==> config.mk <==
export PLATFORM = asap7
export DESIGN_NAME = serial_vec_assembler
export DESIGN_NICKNAME = d
export VERILOG_FILES = /design/src/rtl/vec_pkg.sv /design/src/rtl/vec_shift_stage.sv /design/src/rtl/serial_vec_assembler.sv
export SDC_FILE = /design/constraint.sdc
export NUM_CORES = 1
export LEC_CHECK = 0
export BUFFER_PORTS_ARGS = -buffer_cell BUFx2_ASAP7_75t_R
export CAP_MARGIN = 0
export CORE_MARGIN = 3
export CORE_UTILIZATION = 45
export CORNER = BC
export DETAILED_ROUTE_END_ITERATION = 10
export PLACE_DENSITY = 0.68
export SYNTH_ARGS = -nofsm -noshare
export SYNTH_HDL_FRONTEND = slang
export SYNTH_HIERARCHICAL = 1
export SYNTH_MINIMUM_KEEP_SIZE = 0
export SYNTH_SLANG_ARGS = --single-unit
==> constraint.sdc <==
# times in ps, capacitances in fF
create_clock -name clk -period 500 [get_ports clk]
set_clock_uncertainty 15 [all_clocks]
set_input_delay 25 -clock clk [delete_from_list [all_inputs] [get_ports clk]]
set_output_delay 25 -clock clk [all_outputs]
set_load 1 [all_outputs]
==> src/rtl/vec_pkg.sv <==
// Shared definitions for the serial vector assembler.
// Output-holding states and default vector width.
package vec_pkg;

  localparam int unsigned VEC_W_DEFAULT = 8;

  typedef enum logic {
    ST_EMPTY = 1'b0,
    ST_FULL  = 1'b1
  } out_state_t;

endpackage

==> src/rtl/vec_shift_stage.sv <==
// Serial-to-parallel shift register with bit counter.
// Flags the cycle in which the last bit of a word is sampled and exposes that word.
module vec_shift_stage #(
  parameter int unsigned WIDTH     = 8,
  parameter bit          MSB_FIRST = 1'b1
) (
  input  logic                     clk,
  input  logic                     rst_n,
  input  logic                     flush,
  input  logic                     bit_in,
  input  logic                     bit_valid,
  output logic                     word_done,
  output logic [WIDTH-1:0]         word,
  output logic [$clog2(WIDTH)-1:0] bit_cnt
);

  localparam int unsigned CntW = $clog2(WIDTH);

  logic [WIDTH-1:0] sh_q, sh_d, sh_shift;
  logic [CntW-1:0]  cnt_q, cnt_d;
  logic             last_bit;

  if (MSB_FIRST) begin : g_msb
    assign sh_shift = {sh_q[WIDTH-2:0], bit_in};
  end else begin : g_lsb
    assign sh_shift = {bit_in, sh_q[WIDTH-1:1]};
  end

  assign last_bit  = (cnt_q == CntW'(WIDTH - 1));
  // The completed word is the next-state shift value, handed over in the same cycle.
  assign word_done = bit_valid & ~flush & last_bit;
  assign word      = sh_shift;
  assign bit_cnt   = cnt_q;

  always_comb begin
    sh_d  = sh_q;
    cnt_d = cnt_q;
    if (flush) begin
      sh_d  = '0;
      cnt_d = '0;
    end else if (bit_valid) begin
      sh_d  = sh_shift;
      cnt_d = last_bit ? '0 : cnt_q + 1'b1;
    end
  end

  always_ff @(posedge clk or negedge rst_n) begin
    if (!rst_n) begin
      sh_q  <= '0;
      cnt_q <= '0;
    end else begin
      sh_q  <= sh_d;
      cnt_q <= cnt_d;
    end
  end

endmodule

==> src/rtl/serial_vec_assembler.sv <==
// Deserialises a gated bit stream into WIDTH-bit vectors behind a single-entry
// valid/ready holding register with a sticky overrun flag.
module serial_vec_assembler
  import vec_pkg::*;
#(
  parameter int unsigned WIDTH     = VEC_W_DEFAULT,
  parameter bit          MSB_FIRST = 1'b1
) (
  input  logic                     clk,
  input  logic                     rst_n,
  input  logic                     flush,
  input  logic                     bit_in,
  input  logic                     bit_valid,
  output logic [WIDTH-1:0]         vec_out,
  output logic                     vec_valid,
  input  logic                     vec_ready,
  output logic [$clog2(WIDTH)-1:0] bit_cnt,
  output logic                     overrun
);

  logic             word_done;
  logic [WIDTH-1:0] word;

  out_state_t       state_q, state_d;
  logic [WIDTH-1:0] vec_q, vec_d;
  logic             ovr_q, ovr_d;

  vec_shift_stage #(
    .WIDTH     (WIDTH),
    .MSB_FIRST (MSB_FIRST)
  ) u_shift (
    .clk       (clk),
    .rst_n     (rst_n),
    .flush     (flush),
    .bit_in    (bit_in),
    .bit_valid (bit_valid),
    .word_done (word_done),
    .word      (word),
    .bit_cnt   (bit_cnt)
  );

  always_comb begin
    state_d = state_q;
    vec_d   = vec_q;
    ovr_d   = ovr_q;
    if (flush) begin
      state_d = ST_EMPTY;
      vec_d   = '0;
      ovr_d   = 1'b0;
    end else begin
      unique case (state_q)
        ST_EMPTY: begin
          if (word_done) begin
            vec_d   = word;
            state_d = ST_FULL;
          end
        end
        ST_FULL: begin
          if (vec_ready) begin
            // Consume and refill in one cycle so a streaming source sees no bubble.
            if (word_done) vec_d = word;
            else           state_d = ST_EMPTY;
          end else if (word_done) begin
            ovr_d = 1'b1;
          end
        end
        default: state_d = ST_EMPTY;
      endcase
    end
  end

  always_ff @(posedge clk or negedge rst_n) begin
    if (!rst_n) begin
      state_q <= ST_EMPTY;
      vec_q   <= '0;
      ovr_q   <= 1'b0;
    end else begin
      state_q <= state_d;
      vec_q   <= vec_d;
      ovr_q   <= ovr_d;
    end
  end

  assign vec_out   = vec_q;
  assign vec_valid = (state_q == ST_FULL);
  assign overrun   = ovr_q;

endmodule

==> asap7_excerpts/config.mk <==
# From asap7/config.mk (excerpt)
# A value set with ?= is a default, which the design's own settings replace.
export DONT_USE_CELLS          = *x1p*_ASAP7* *xp*_ASAP7*
export DONT_USE_CELLS          += SDF* ICG*
export PLACE_DENSITY ?= 0.60
export MIN_ROUTING_LAYER       ?= M2
export MIN_CLK_ROUTING_LAYER   ?= M4
export MAX_ROUTING_LAYER       ?= M7
==> asap7_excerpts/tech.lef <==
# From asap7/lef/asap7_tech_1x_201209.lef (excerpt)
LAYER M1
  TYPE ROUTING ;
  DIRECTION VERTICAL ;
  PITCH 0.036 ;
  WIDTH 0.018 ;
END M1
LAYER M2
  TYPE ROUTING ;
  DIRECTION HORIZONTAL ;
  WIDTH 0.018 ;
  PITCH 0.045 0.036 ;
END M2
LAYER M3
  TYPE ROUTING ;
  DIRECTION VERTICAL ;
  PITCH 0.036 ;
  WIDTH 0.018 ;
END M3
LAYER M4
  TYPE ROUTING ;
  DIRECTION HORIZONTAL ;
  PITCH 0.048 ;
  WIDTH 0.024 ;
END M4
LAYER M5
  TYPE ROUTING ;
  DIRECTION VERTICAL ;
  PITCH 0.048 ;
  WIDTH 0.024 ;
END M5
LAYER M6
  TYPE ROUTING ;
  DIRECTION HORIZONTAL ;
  PITCH 0.064 ;
  WIDTH 0.032 ;
END M6
LAYER M7
  TYPE ROUTING ;
  DIRECTION VERTICAL ;
  PITCH 0.064 ;
  WIDTH 0.032 ;
  TYPE ROUTING ;
  DIRECTION VERTICAL ;
END M7
# From asap7/lef/asap7sc7p5t_28_R_1x_220121a.lef (excerpt)
SITE asap7sc7p5t
  CLASS CORE ;
  SIZE 0.054 BY 0.270 ;
END asap7sc7p5t
==> asap7_excerpts/setRC.tcl <==
# From asap7/setRC.tcl (excerpt)
# Resistance in kohm and capacitance in fF, per um of wire. Final timing uses extracted values instead.
set_layer_rc -layer M2 -resistance 4.62311E-02 -capacitance 1.84542E-01
set_layer_rc -layer M3 -resistance 3.63251E-02 -capacitance 1.53955E-01
set_layer_rc -layer M4 -resistance 2.03083E-02 -capacitance 1.89434E-01
set_layer_rc -layer M5 -resistance 1.93005E-02 -capacitance 1.71593E-01
set_layer_rc -layer M6 -resistance 1.18619E-02 -capacitance 1.76146E-01
set_layer_rc -layer M7 -resistance 1.25311E-02 -capacitance 1.47030E-01
set_wire_rc -signal -resistance 3.23151E-02 -capacitance 1.73323E-01
set_wire_rc -clock -resistance 5.13971E-02 -capacitance 1.44549E-01
==> asap7_excerpts/cells.lib <==
/* An excerpt, not the whole library; the values are those that the flow read. Cells: for some kinds
   of gate, the type with the most total area after synthesis. It also covers part of the worst
   setup path after synthesis. Delay tables are given for some arcs of that path. Further tables are
   examples, with their first few index points only. Units and nominal conditions, the same in each
   file, are given once. Everything else is left out. */
/* asap7/lib/NLDM/asap7sc7p5t_INVBUF_RVT_FF_nldm_220122.lib.gz */
library (asap7sc7p5t_INVBUF_RVT_FF_nldm_211120) {
  delay_model : table_lookup;
  capacitive_load_unit (1,ff);
  leakage_power_unit : "1pW";
  time_unit : "1ps";
  voltage_unit : "1V";
  input_threshold_pct_fall : 50;
  input_threshold_pct_rise : 50;
  nom_temperature : 0;
  nom_voltage : 0.77;
  output_threshold_pct_fall : 50;
  output_threshold_pct_rise : 50;
  slew_lower_threshold_pct_fall : 10;
  slew_lower_threshold_pct_rise : 10;
  slew_upper_threshold_pct_fall : 90;
  slew_upper_threshold_pct_rise : 90;
  operating_conditions (PVT_0P77V_0C) {
    process : 1;
    temperature : 0;
    voltage : 0.77;
  }
  lu_table_template (delay_template_7x7_x1) {
    variable_1 : input_net_transition;
    variable_2 : total_output_net_capacitance;
  }
  cell (BUFx6f_ASAP7_75t_R) {
    area : 0.1458;
    pin (Y) {
      direction : output;
      function : "A";
      timing () {
        related_pin : "A";
        timing_sense : positive_unate;
        timing_type : combinational;
        cell_rise (delay_template_7x7_x1) {
          index_1 ("5, 10, 20, 40, 80, 160, 320");
          index_2 ("2.88, 5.76, 11.52, 23.04, 46.08, 92.16, 184.32");
          values ( \
            "11.1796, 12.8783, 15.8158, 21.211, 31.6714, 52.4367, 93.878", \
            "12.7552, 14.4453, 17.3573, 22.7503, 33.1754, 54.0266, 95.4381", \
            "15.2904, 17.0001, 19.9247, 25.3504, 35.7968, 56.5456, 97.9057", \
            "18.7636, 20.5212, 23.5191, 28.9429, 39.4394, 60.216, 101.649", \
            "23.2679, 25.1298, 28.2278, 33.6601, 44.03, 64.9119, 106.453", \
            "28.7549, 30.8306, 34.1025, 39.6278, 50.11, 70.8639, 112.367", \
            "34.8474, 37.2272, 40.9109, 46.8083, 57.3144, 77.7961, 119.399" \
          );
        }
      }
    }
    pin (A) {
      direction : input;
      capacitance : 1.33316;
      rise_capacitance : 1.33316;
      fall_capacitance : 1.32962;
    }
  }
  cell (INVx1_ASAP7_75t_R) {
    area : 0.04374;
    leakage_power () {
      value : 32.6162;
    }
    pin (Y) {
      direction : output;
      function : "!A";
    }
    pin (A) {
      direction : input;
      capacitance : 0.683716;
      rise_capacitance : 0.683678;
      fall_capacitance : 0.683716;
    }
  }
}
/* asap7/lib/NLDM/asap7sc7p5t_OA_RVT_FF_nldm_211120.lib.gz */
library (asap7sc7p5t_OA_RVT_FF_nldm_211120) {
  lu_table_template (delay_template_7x7_x1) {
    variable_1 : input_net_transition;
    variable_2 : total_output_net_capacitance;
  }
  cell (OA211x2_ASAP7_75t_R) {
    area : 0.11664;
    leakage_power () {
      value : 109.87;
    }
    pin (Y) {
      direction : output;
      function : "(A1 * B * C) + (A2 * B * C)";
    }
    pin (A1) {
      direction : input;
      capacitance : 0.541166;
      rise_capacitance : 0.536639;
      fall_capacitance : 0.541166;
    }
    pin (A2) {
      direction : input;
      capacitance : 0.570419;
      rise_capacitance : 0.570067;
      fall_capacitance : 0.570419;
    }
    pin (B) {
      direction : input;
      capacitance : 0.437017;
      rise_capacitance : 0.437017;
      fall_capacitance : 0.430291;
    }
    pin (C) {
      direction : input;
      capacitance : 0.447261;
      rise_capacitance : 0.447261;
      fall_capacitance : 0.439142;
    }
  }
  cell (OA21x2_ASAP7_75t_R) {
    area : 0.10206;
    pin (Y) {
      direction : output;
      function : "(A1 * B) + (A2 * B)";
      timing () {
        related_pin : "A1";
        timing_sense : positive_unate;
        timing_type : combinational;
        cell_rise (delay_template_7x7_x1) {
          index_1 ("5, 10, 20, 40, 80, 160, 320");
          index_2 ("1.44, 2.88, 5.76, 11.52, 23.04, 46.08, 92.16");
          values ( \
            "15.7801, 18.3333, 22.7067, 30.6648, 46.0091, 76.4574, 137.218", \
            "17.2546, 19.8084, 24.1784, 32.1385, 47.4927, 77.9388, 138.706", \
            "20.0816, 22.6091, 26.9702, 34.9336, 50.287, 80.7305, 141.501", \
            "24.225, 26.8158, 31.2289, 39.2793, 54.6635, 85.1009, 145.87", \
            "29.7245, 32.3504, 36.7253, 44.8101, 60.2376, 90.7811, 151.581", \
            "36.7667, 39.6099, 44.1351, 52.1451, 67.4722, 97.9856, 158.933", \
            "45.6464, 48.9037, 53.8097, 61.9531, 77.3175, 107.738, 168.625" \
          );
        }
      }
    }
    pin (A1) {
      direction : input;
      capacitance : 0.618357;
      rise_capacitance : 0.61012;
      fall_capacitance : 0.618357;
    }
    pin (A2) {
      direction : input;
      capacitance : 0.64849;
      rise_capacitance : 0.64849;
      fall_capacitance : 0.648421;
    }
    pin (B) {
      direction : input;
      capacitance : 0.636321;
      rise_capacitance : 0.636321;
      fall_capacitance : 0.629252;
    }
  }
}
/* asap7/lib/NLDM/asap7sc7p5t_SIMPLE_RVT_FF_nldm_211120.lib.gz */
library (asap7sc7p5t_SIMPLE_RVT_FF_nldm_250407) {
  lu_table_template (delay_template_7x7) {
    variable_1 : input_net_transition;
    variable_2 : total_output_net_capacitance;
  }
  cell (AND4x1_ASAP7_75t_R) {
    area : 0.10206;
    pin (Y) {
      direction : output;
      function : "(A * B * C * D)";
      timing () {
        related_pin : "A";
        timing_sense : positive_unate;
        timing_type : combinational;
        cell_rise (delay_template_7x7) {
          index_1 ("5, 10, 20, 40, 80, 160, 320");
          index_2 ("0.72, 1.44, 2.88, 5.76, 11.52, 23.04, 46.08");
          values ( \
            "19.0343, 21.9196, 26.763, 35.1599, 50.6907, 81.0058, 141.408", \
            "20.1919, 23.0759, 27.9072, 36.3079, 51.8426, 82.1656, 142.56", \
            "22.7831, 25.654, 30.4707, 38.8797, 54.4157, 84.7502, 145.151", \
            "26.5672, 29.4923, 34.4487, 42.9974, 58.6001, 88.9564, 149.341", \
            "32.1184, 34.9977, 39.8546, 48.3928, 64.3509, 94.8272, 155.25", \
            "40.0788, 43.1041, 48.04, 56.4887, 72.2056, 102.867, 163.706", \
            "51.695, 55.0358, 60.1976, 68.893, 84.6204, 115.229, 175.99" \
          );
        }
      }
    }
    pin (A) {
      direction : input;
      capacitance : 0.65759;
      rise_capacitance : 0.656388;
      fall_capacitance : 0.65759;
    }
    pin (B) {
      direction : input;
      capacitance : 0.613859;
      rise_capacitance : 0.613859;
      fall_capacitance : 0.603316;
    }
    pin (C) {
      direction : input;
      capacitance : 0.612111;
      rise_capacitance : 0.612111;
      fall_capacitance : 0.600632;
    }
    pin (D) {
      direction : input;
      capacitance : 0.630056;
      rise_capacitance : 0.630056;
      fall_capacitance : 0.617848;
    }
  }
}
/* asap7/lib/NLDM/asap7sc7p5t_SEQ_RVT_FF_nldm_220123.lib */
library (asap7sc7p5t_SEQ_RVT_FF_nldm_220123) {
  power_lut_template (passive_power_template_7x1) {
    variable_1 : input_transition_time;
  }
  cell (DFFASRHQNx1_ASAP7_75t_R) {
    area : 0.37908;
    leakage_power () {
      value : 190.671;
    }
    pin (QN) {
      direction : output;
      function : "IQN";
    }
    pin (CLK) {
      direction : input;
      capacitance : 0.503152;
      rise_capacitance : 0.503152;
      fall_capacitance : 0.502958;
      internal_power () {
        when : "(!D * !RESETN * !SETN * !QN)";
        rise_power (passive_power_template_7x1) {
          index_1 ("5, 10, 20");
          values ( \
            "0.3345, 0.32966, 0.324972" \
          );
        }
      }
    }
    pin (D) {
      direction : input;
      capacitance : 0.623429;
      rise_capacitance : 0.623429;
      fall_capacitance : 0.620511;
    }
    pin (RESETN) {
      direction : input;
      capacitance : 0.802909;
      rise_capacitance : 0.802909;
      fall_capacitance : 0.800303;
    }
    pin (SETN) {
      direction : input;
      capacitance : 1.16446;
      rise_capacitance : 1.16211;
      fall_capacitance : 1.16446;
    }
    ff (IQN,IQNN) {
      clear : "!SETN";
      clocked_on : "CLK";
      next_state : "!D";
      preset : "!RESETN";
    }
  }
}
== Word level (Yosys, flattened, before mapping) ==
Cells that the tools add are included.

* Register bits: 20
* Input bits: 6
* Output and inout bits: 13
* Logic and storage cells: 34

* Add/sub/neg operators: 1
* Equal/unequal tests: 3
* Multiplexer cells: 17
* Bitwise operators: 4
* Reduce and logical (&&, ||, !) cells: 4

{| class="wikitable"
|+ Operator list
! operator !! count
|-
| 2-to-1 mux 8 bit || 3
|-
| case mux 8 bit (2 select lines) || 1
|-
| 2-to-1 mux 7 bit || 2
|-
| 2-to-1 mux 3 bit || 3
|-
| 2-to-1 mux 1 bit || 7
|-
| nonzero test 2 bit || 3
|-
| adder 3 x 1 -> 3 bit, second input constant || 1
|-
| equality test 3 bit, second input constant || 1
|-
| inequality test 3 bit, second input constant || 1
|-
| AND reduction 3 bit || 1
|-
| AND 1 bit || 2
|-
| inequality test 2 bit, second input constant || 1
|-
| NOT 1 bit || 2
|-
| case mux 1 bit (2 select lines) || 1
|}

== Depth between registers and ports, before layout ==
* Depth in word-level cells: 7
* Gate-level depth with buffers: 7
* Depth with buffers taken out: 5

== By module ==
Netlist, hierarchy kept.

{| class="wikitable"
|+ Modules (own cells, without submodules)
! module !! times used !! cells each !! area each (µm²) !! sequential area each (µm²)
|-
| vec_shift_stage || 1 || 49 || 7.290 || 3.791
|-
| serial_vec_assembler || 1 || 52 || 7.115 || 3.791
|}

== Worst setup path before layout ==
OpenSTA, ideal clock, no wires.

* Path kind: register to register
* Start point: register u_shift.cnt_q[0] (netlist: u_shift/bit_cnt[0])
* End point: register vec_q[3] (netlist: vec_out[3])
* Setup time: 14.7 ps
* Arrival: 156.9 ps
* Data required time: 470.3 ps
* Slack: 313.4 ps
* Cell stages (with the launch flop): 7
* Buffers on the path: 1
* Period minus slack after synthesis: 186.6 ps
* Cells stage by stage: DFFASRHQNx1 > INVx2 > AND4x1 > OA21x2 > BUFx6f > AND2x2 > OA21x2

* Cells in the longest elaborated chain, start to end: 6

{| class="wikitable"
|+ Ends and longest elaborated chain
! what !! line !! RTL
|-
| from (decl) || vec_shift_stage.sv:20 || <nowiki>logic [CntW-1:0] cnt_q, cnt_d;</nowiki>
|-
| from (signal assigned) || vec_shift_stage.sv:53 || <nowiki>cnt_q <= cnt_d;</nowiki>
|-
| equality test 3 bit * || vec_shift_stage.sv:29 || <nowiki>assign last_bit = (cnt_q == CntW'(WIDTH - 1));</nowiki>
|-
| AND 1 bit * || vec_shift_stage.sv:31 || <nowiki>assign word_done = bit_valid & ~flush & last_bit;</nowiki>
|-
| net word_done || serial_vec_assembler.sv:21 || <nowiki>logic word_done;</nowiki>
|-
| 2-to-1 mux 8 bit * || - ||
|-
| 2-to-1 mux 8 bit || - ||
|-
| case mux 8 bit (2 select lines) * || - ||
|-
| 2-to-1 mux 8 bit * || - ||
|-
| to (signal assigned) || serial_vec_assembler.sv:79 || <nowiki>vec_q <= vec_d;</nowiki>
|-
| to (decl) || serial_vec_assembler.sv:25 || <nowiki>logic [WIDTH-1:0] vec_q, vec_d;</nowiki>
|}

The timed path passes the listed nets; every way through them passes the cells marked *. The select of a mux whose other input is x is not followed.
A chain may end at the register's enable or synchronous reset.

== Worst setup path in the final report ==
* Start point: register u_shift.cnt_q[0] (netlist: u_shift/bit_cnt[0])
* End point: register vec_q[5] (netlist: vec_out[5])

The elaborated chain is that of the path after synthesis.

== Use of the excerpt's cells after synthesis ==
{| class="wikitable"
|+ Instances and area
! cell !! count !! area of all instances (µm²)
|-
| DFFASRHQNx1 || 20 || 7.582
|-
| OA211x2 || 8 || 0.933
|-
| OA21x2 || 9 || 0.919
|-
| INVx1 || 20 || 0.875
|-
| BUFx6f || 2 || 0.292
|-
| AND4x1 || 1 || 0.102
|-
| types not in the excerpt (14) || 41 || 3.703
|-
| total || 101 || 14.405
|}

== Cell delays on the worst setup path before layout ==
OpenSTA, ideal clock, no wires.

* Path kind: register to register
* Launch clock arrival: 0.0 ps

{| class="wikitable"
|+ Arc by arc
! cell !! arc !! edges !! input transition (ps) !! load capacitance (fF) !! cell delay (ps) !! output arrival (ps)
|-
| DFFASRHQNx1 || CLK -> QN || rise -> fall || 0.0 || 3.06 || 45.8 || 45.8
|-
| INVx2 || A -> Y || fall -> rise || 27.7 || 2.80 || 12.5 || 58.3
|-
| AND4x1 || A -> Y || rise -> rise || 15.0 || 1.87 || 25.8 || 84.1
|-
| OA21x2 || B -> Y || rise -> rise || 17.2 || 4.79 || 23.9 || 108.0
|-
| BUFx6f || A -> Y || rise -> rise || 18.6 || 9.95 || 18.8 || 126.7
|-
| AND2x2 || B -> Y || rise -> rise || 13.6 || 0.61 || 15.5 || 142.3
|-
| OA21x2 || A1 -> Y || rise -> rise || 6.1 || 0.62 || 14.7 || 156.9
|}

* Arrival: 156.9 ps
* Data required time: 470.3 ps
* Slack: 313.4 ps

==> results.yml <==
floorplan:
  core_um2: 30.3
  num_rows: 20
  die_area_um2: 136
  die_y_um: 11.7
  initial_utilization_pct: 47.5
  ioPinCount: 19
  die_x_um: 11.7
setup_path:
  cp_num_buf_inv: 1
  reg2reg_depth: 5
  max_stage_delay_ps: 54
  ff2ff_setup_slack_ps: 301
  path_max_fanout: 16
  reg2reg_from: "u_shift/bit_cnt[0]"
  cpLargestDelayFamily: "flip-flops"
  crit_top_cell: "OA21x2"
  slowest_stage: "DFFASRHQNx1"
  cp_cell_sequence: "INVx2 > AND4x1 > OA21x2 > AND2x2 > OA21x2"
  critical_path.endpoint_type: "register"
  crit_type: "register to register"
  arrival_ps: 206
  cp.required_ps: 508
  timing.rr.end: "vec_out[5]"
  cp-start-kind: "register"
drt:
  firstDrtPassIters: 2
  wl_per_cell_um: 1.39
  initialDrtViolationCount: 25
  avgViaCountPerCell: 5.06
  wirelength_um: 253
  vias: 921
  drtAntennaViolNets: 0
  drc_errors: 0
global_route:
  grt_max_degree: 21
  grt_pass1_wl_um: 409
  grt.total_usage_pct: 2.33
  overflow: 0
  grt_pass1_vias: 853
job:
  cap_violations: 0
cts:
  cts-root-buf: "BUFx2"
  cts.clk_slew.worst_paths_ps: 27
  cts_made_buffers: 3
  cts_resized: 0
  clockBufferDepth: 2
  clkLatencyLatePin_ps: 35
  cts_tree: "built"
  ctsHtreeMaxLevel: 1
  clock-sinks: 20
power_and_ir_drop:
  power_density_nw_per_um2: 4660
  internal-power_uw: 53.1
  pwr-share-comb_pct: 16.5
  power_frac_seq_pct: 48.2
  power_frac_clock_pct: 35.3
  p_sw_share_pct: 35.6
  vdd_drop_max_mv: 2.72
  power_switching_uw: 29.4
  p_leak_nw: 8.09
finish:
  final_layout_size_suffix_gt1_share_pct: 42.3
  multi_input_area_um2: 4.97
  antenna_cells: 0
  fillerInstances: 162
  regArea_um2: 7.58
  layout_common_cells: "BUFx2, INVx1, DFFASRHQNx1, TIEHIx1"
  syn2layout_area_growth_pct: 22.9
  final_net_count: 149
  fin_util_pct: 58.4
  final_cells: 182
  mostFrequentLayoutCell: "BUFx2"
status:
  status: "completed"
synth:
  synth.ff_latch_count: 20
  synth_top_area_share_pct: 52.6
  syn_area_um2: 14.4
  synthDistinctLibCells: 20
  yosysSeqAreaShare_pct: 52.6
  synth_area_leaders: "DFFASRHQNx1, OA211x2, OA21x2"
  syn-mean-instance-area_um2: 0.143
  synthCells: 101
  synth_top_area_cell: "DFFASRHQNx1"
  yosys_warnings: 33
timing:
  hold_viol: 0
  rsz0062_at_grt: "no"
  fin_crit_sh_pct: 39.7
  tightest_slew_ps: 62.1
  slew_viol_final: 0
  fmax_mhz: 5040
  setup_tns_ps: 0
  timing.final.setup_violations: 0
  period_needed_ps: 199
  holdWs_ps: 1.76
  maxSlewHeadroom_pct: 80.6
worst_hold_path:
  hp-class: "input pin to asynchronous set/reset pin"
place:
  place_congestion: 0.444
  dp.cells: 173
  io_buffers: 18
  post-dp-hpwl_um: 197
-- metal layers --
layer / vias to the layer above / GRT usage [%] / wire [µm]
M7: - / 0 / 0
M6: 0 / 0 / 0
M5: 0 / 1.42 / 22
M4: 15 / 0.965 / 19
M3: 45 / 4.23 / 112
M2: 492 / 4.86 / 98
M1: 369 / - / -
-- worst reg2reg max path, stage delays in order (launching register included) --
cell         delay [ps]
DFFASRHQNx1          54
INVx2                14
AND4x1               27
OA21x2               37
AND2x2               25
OA21x2               15
-- per-stage QoR --
step / total power [mW] / instance area (µm²) / worst slack (ps)
floorplan: 0.0512 / 15.2 / 313
global placement: 0.0535 / 17.0 / 305
detailed placement: 0.0537 / 17.0 / 303
CTS: 0.0832 / 17.7 / 302
global route: 0.0857 / 17.7 / 297
finish: 0.0825 / 17.7 / 301
-- cells by family after synthesis --
| family | synth area share, % |
|---|---|
| compound gates | 14.8 |
| xor+xnor | 1.11 |
| buf+inv | 12.2 |
| flops | 52.6 |
| other cells | 0.607 |
| simple gates | 18.6 |
-- worst max path at each step --
stage                                   from         end  slack, ps  cells past startpoint
final                     u_shift/bit_cnt[0]  vec_out[5]        301                      5
after detailed placement           bit_valid  vec_out[5]        303                      5
after global routing      u_shift/bit_cnt[0]  vec_out[7]        297                      5
after floorplan           u_shift/bit_cnt[0]  vec_out[3]        313                      6
after CTS                 u_shift/bit_cnt[0]  vec_out[5]        302                      5
after global placement             bit_valid  vec_out[5]        305                      5
-- cells in the mapped netlist (all sizes together) --
master,count
AND4,1
AND2,9
NOR2,9
OR3,1
AND5,1
OA211,8
INV,24
DFFASRHQN,20
AO21,3
XNOR2,1
TIEHI,2
AND3,1
NAND2,8
BUF,4
OA21,9
-- state kept, by name, indices dropped and copies added, names as in the netlist --
name / flops
vec_valid: 1
vec_out: 8
u_shift/bit_cnt: 3
u_shift/sh_q: 7
overrun: 1
-- cell type report --
cell class / instances / area share [%]
sequential: 20 / 42.8
multi-input combinational: 51 / 28.1
timing repair buffer: 23 / 9.47
tap: 40 / 6.59
inverter: 24 / 6.43
tie: 20 / 4.94
clock buffer: 3 / 1.24
clock inverter: 1 / 0.412
-- repair_timing --
| item | CTS | global route |
|---|---|---|
| hold buffers | 5 | 0 |
| setup buffers | 0 | 0 |
| endpoints found under the hold margin | 24 | 0 |
-- power by group through the flow --
stage | Sequential [mW] | Combinational (mW) | Clock (mW)
after floorplan | 0.0408 | 0.0104 | 0
after global placement | 0.0409 | 0.0126 | 0
after detailed placement | 0.0410 | 0.0127 | 0
after CTS | 0.0398 | 0.0136 | 0.0298
after global routing | 0.0399 | 0.0146 | 0.0312
final | 0.0398 | 0.0136 | 0.0292
No activity file was read; power rests on OpenSTA's default activity.
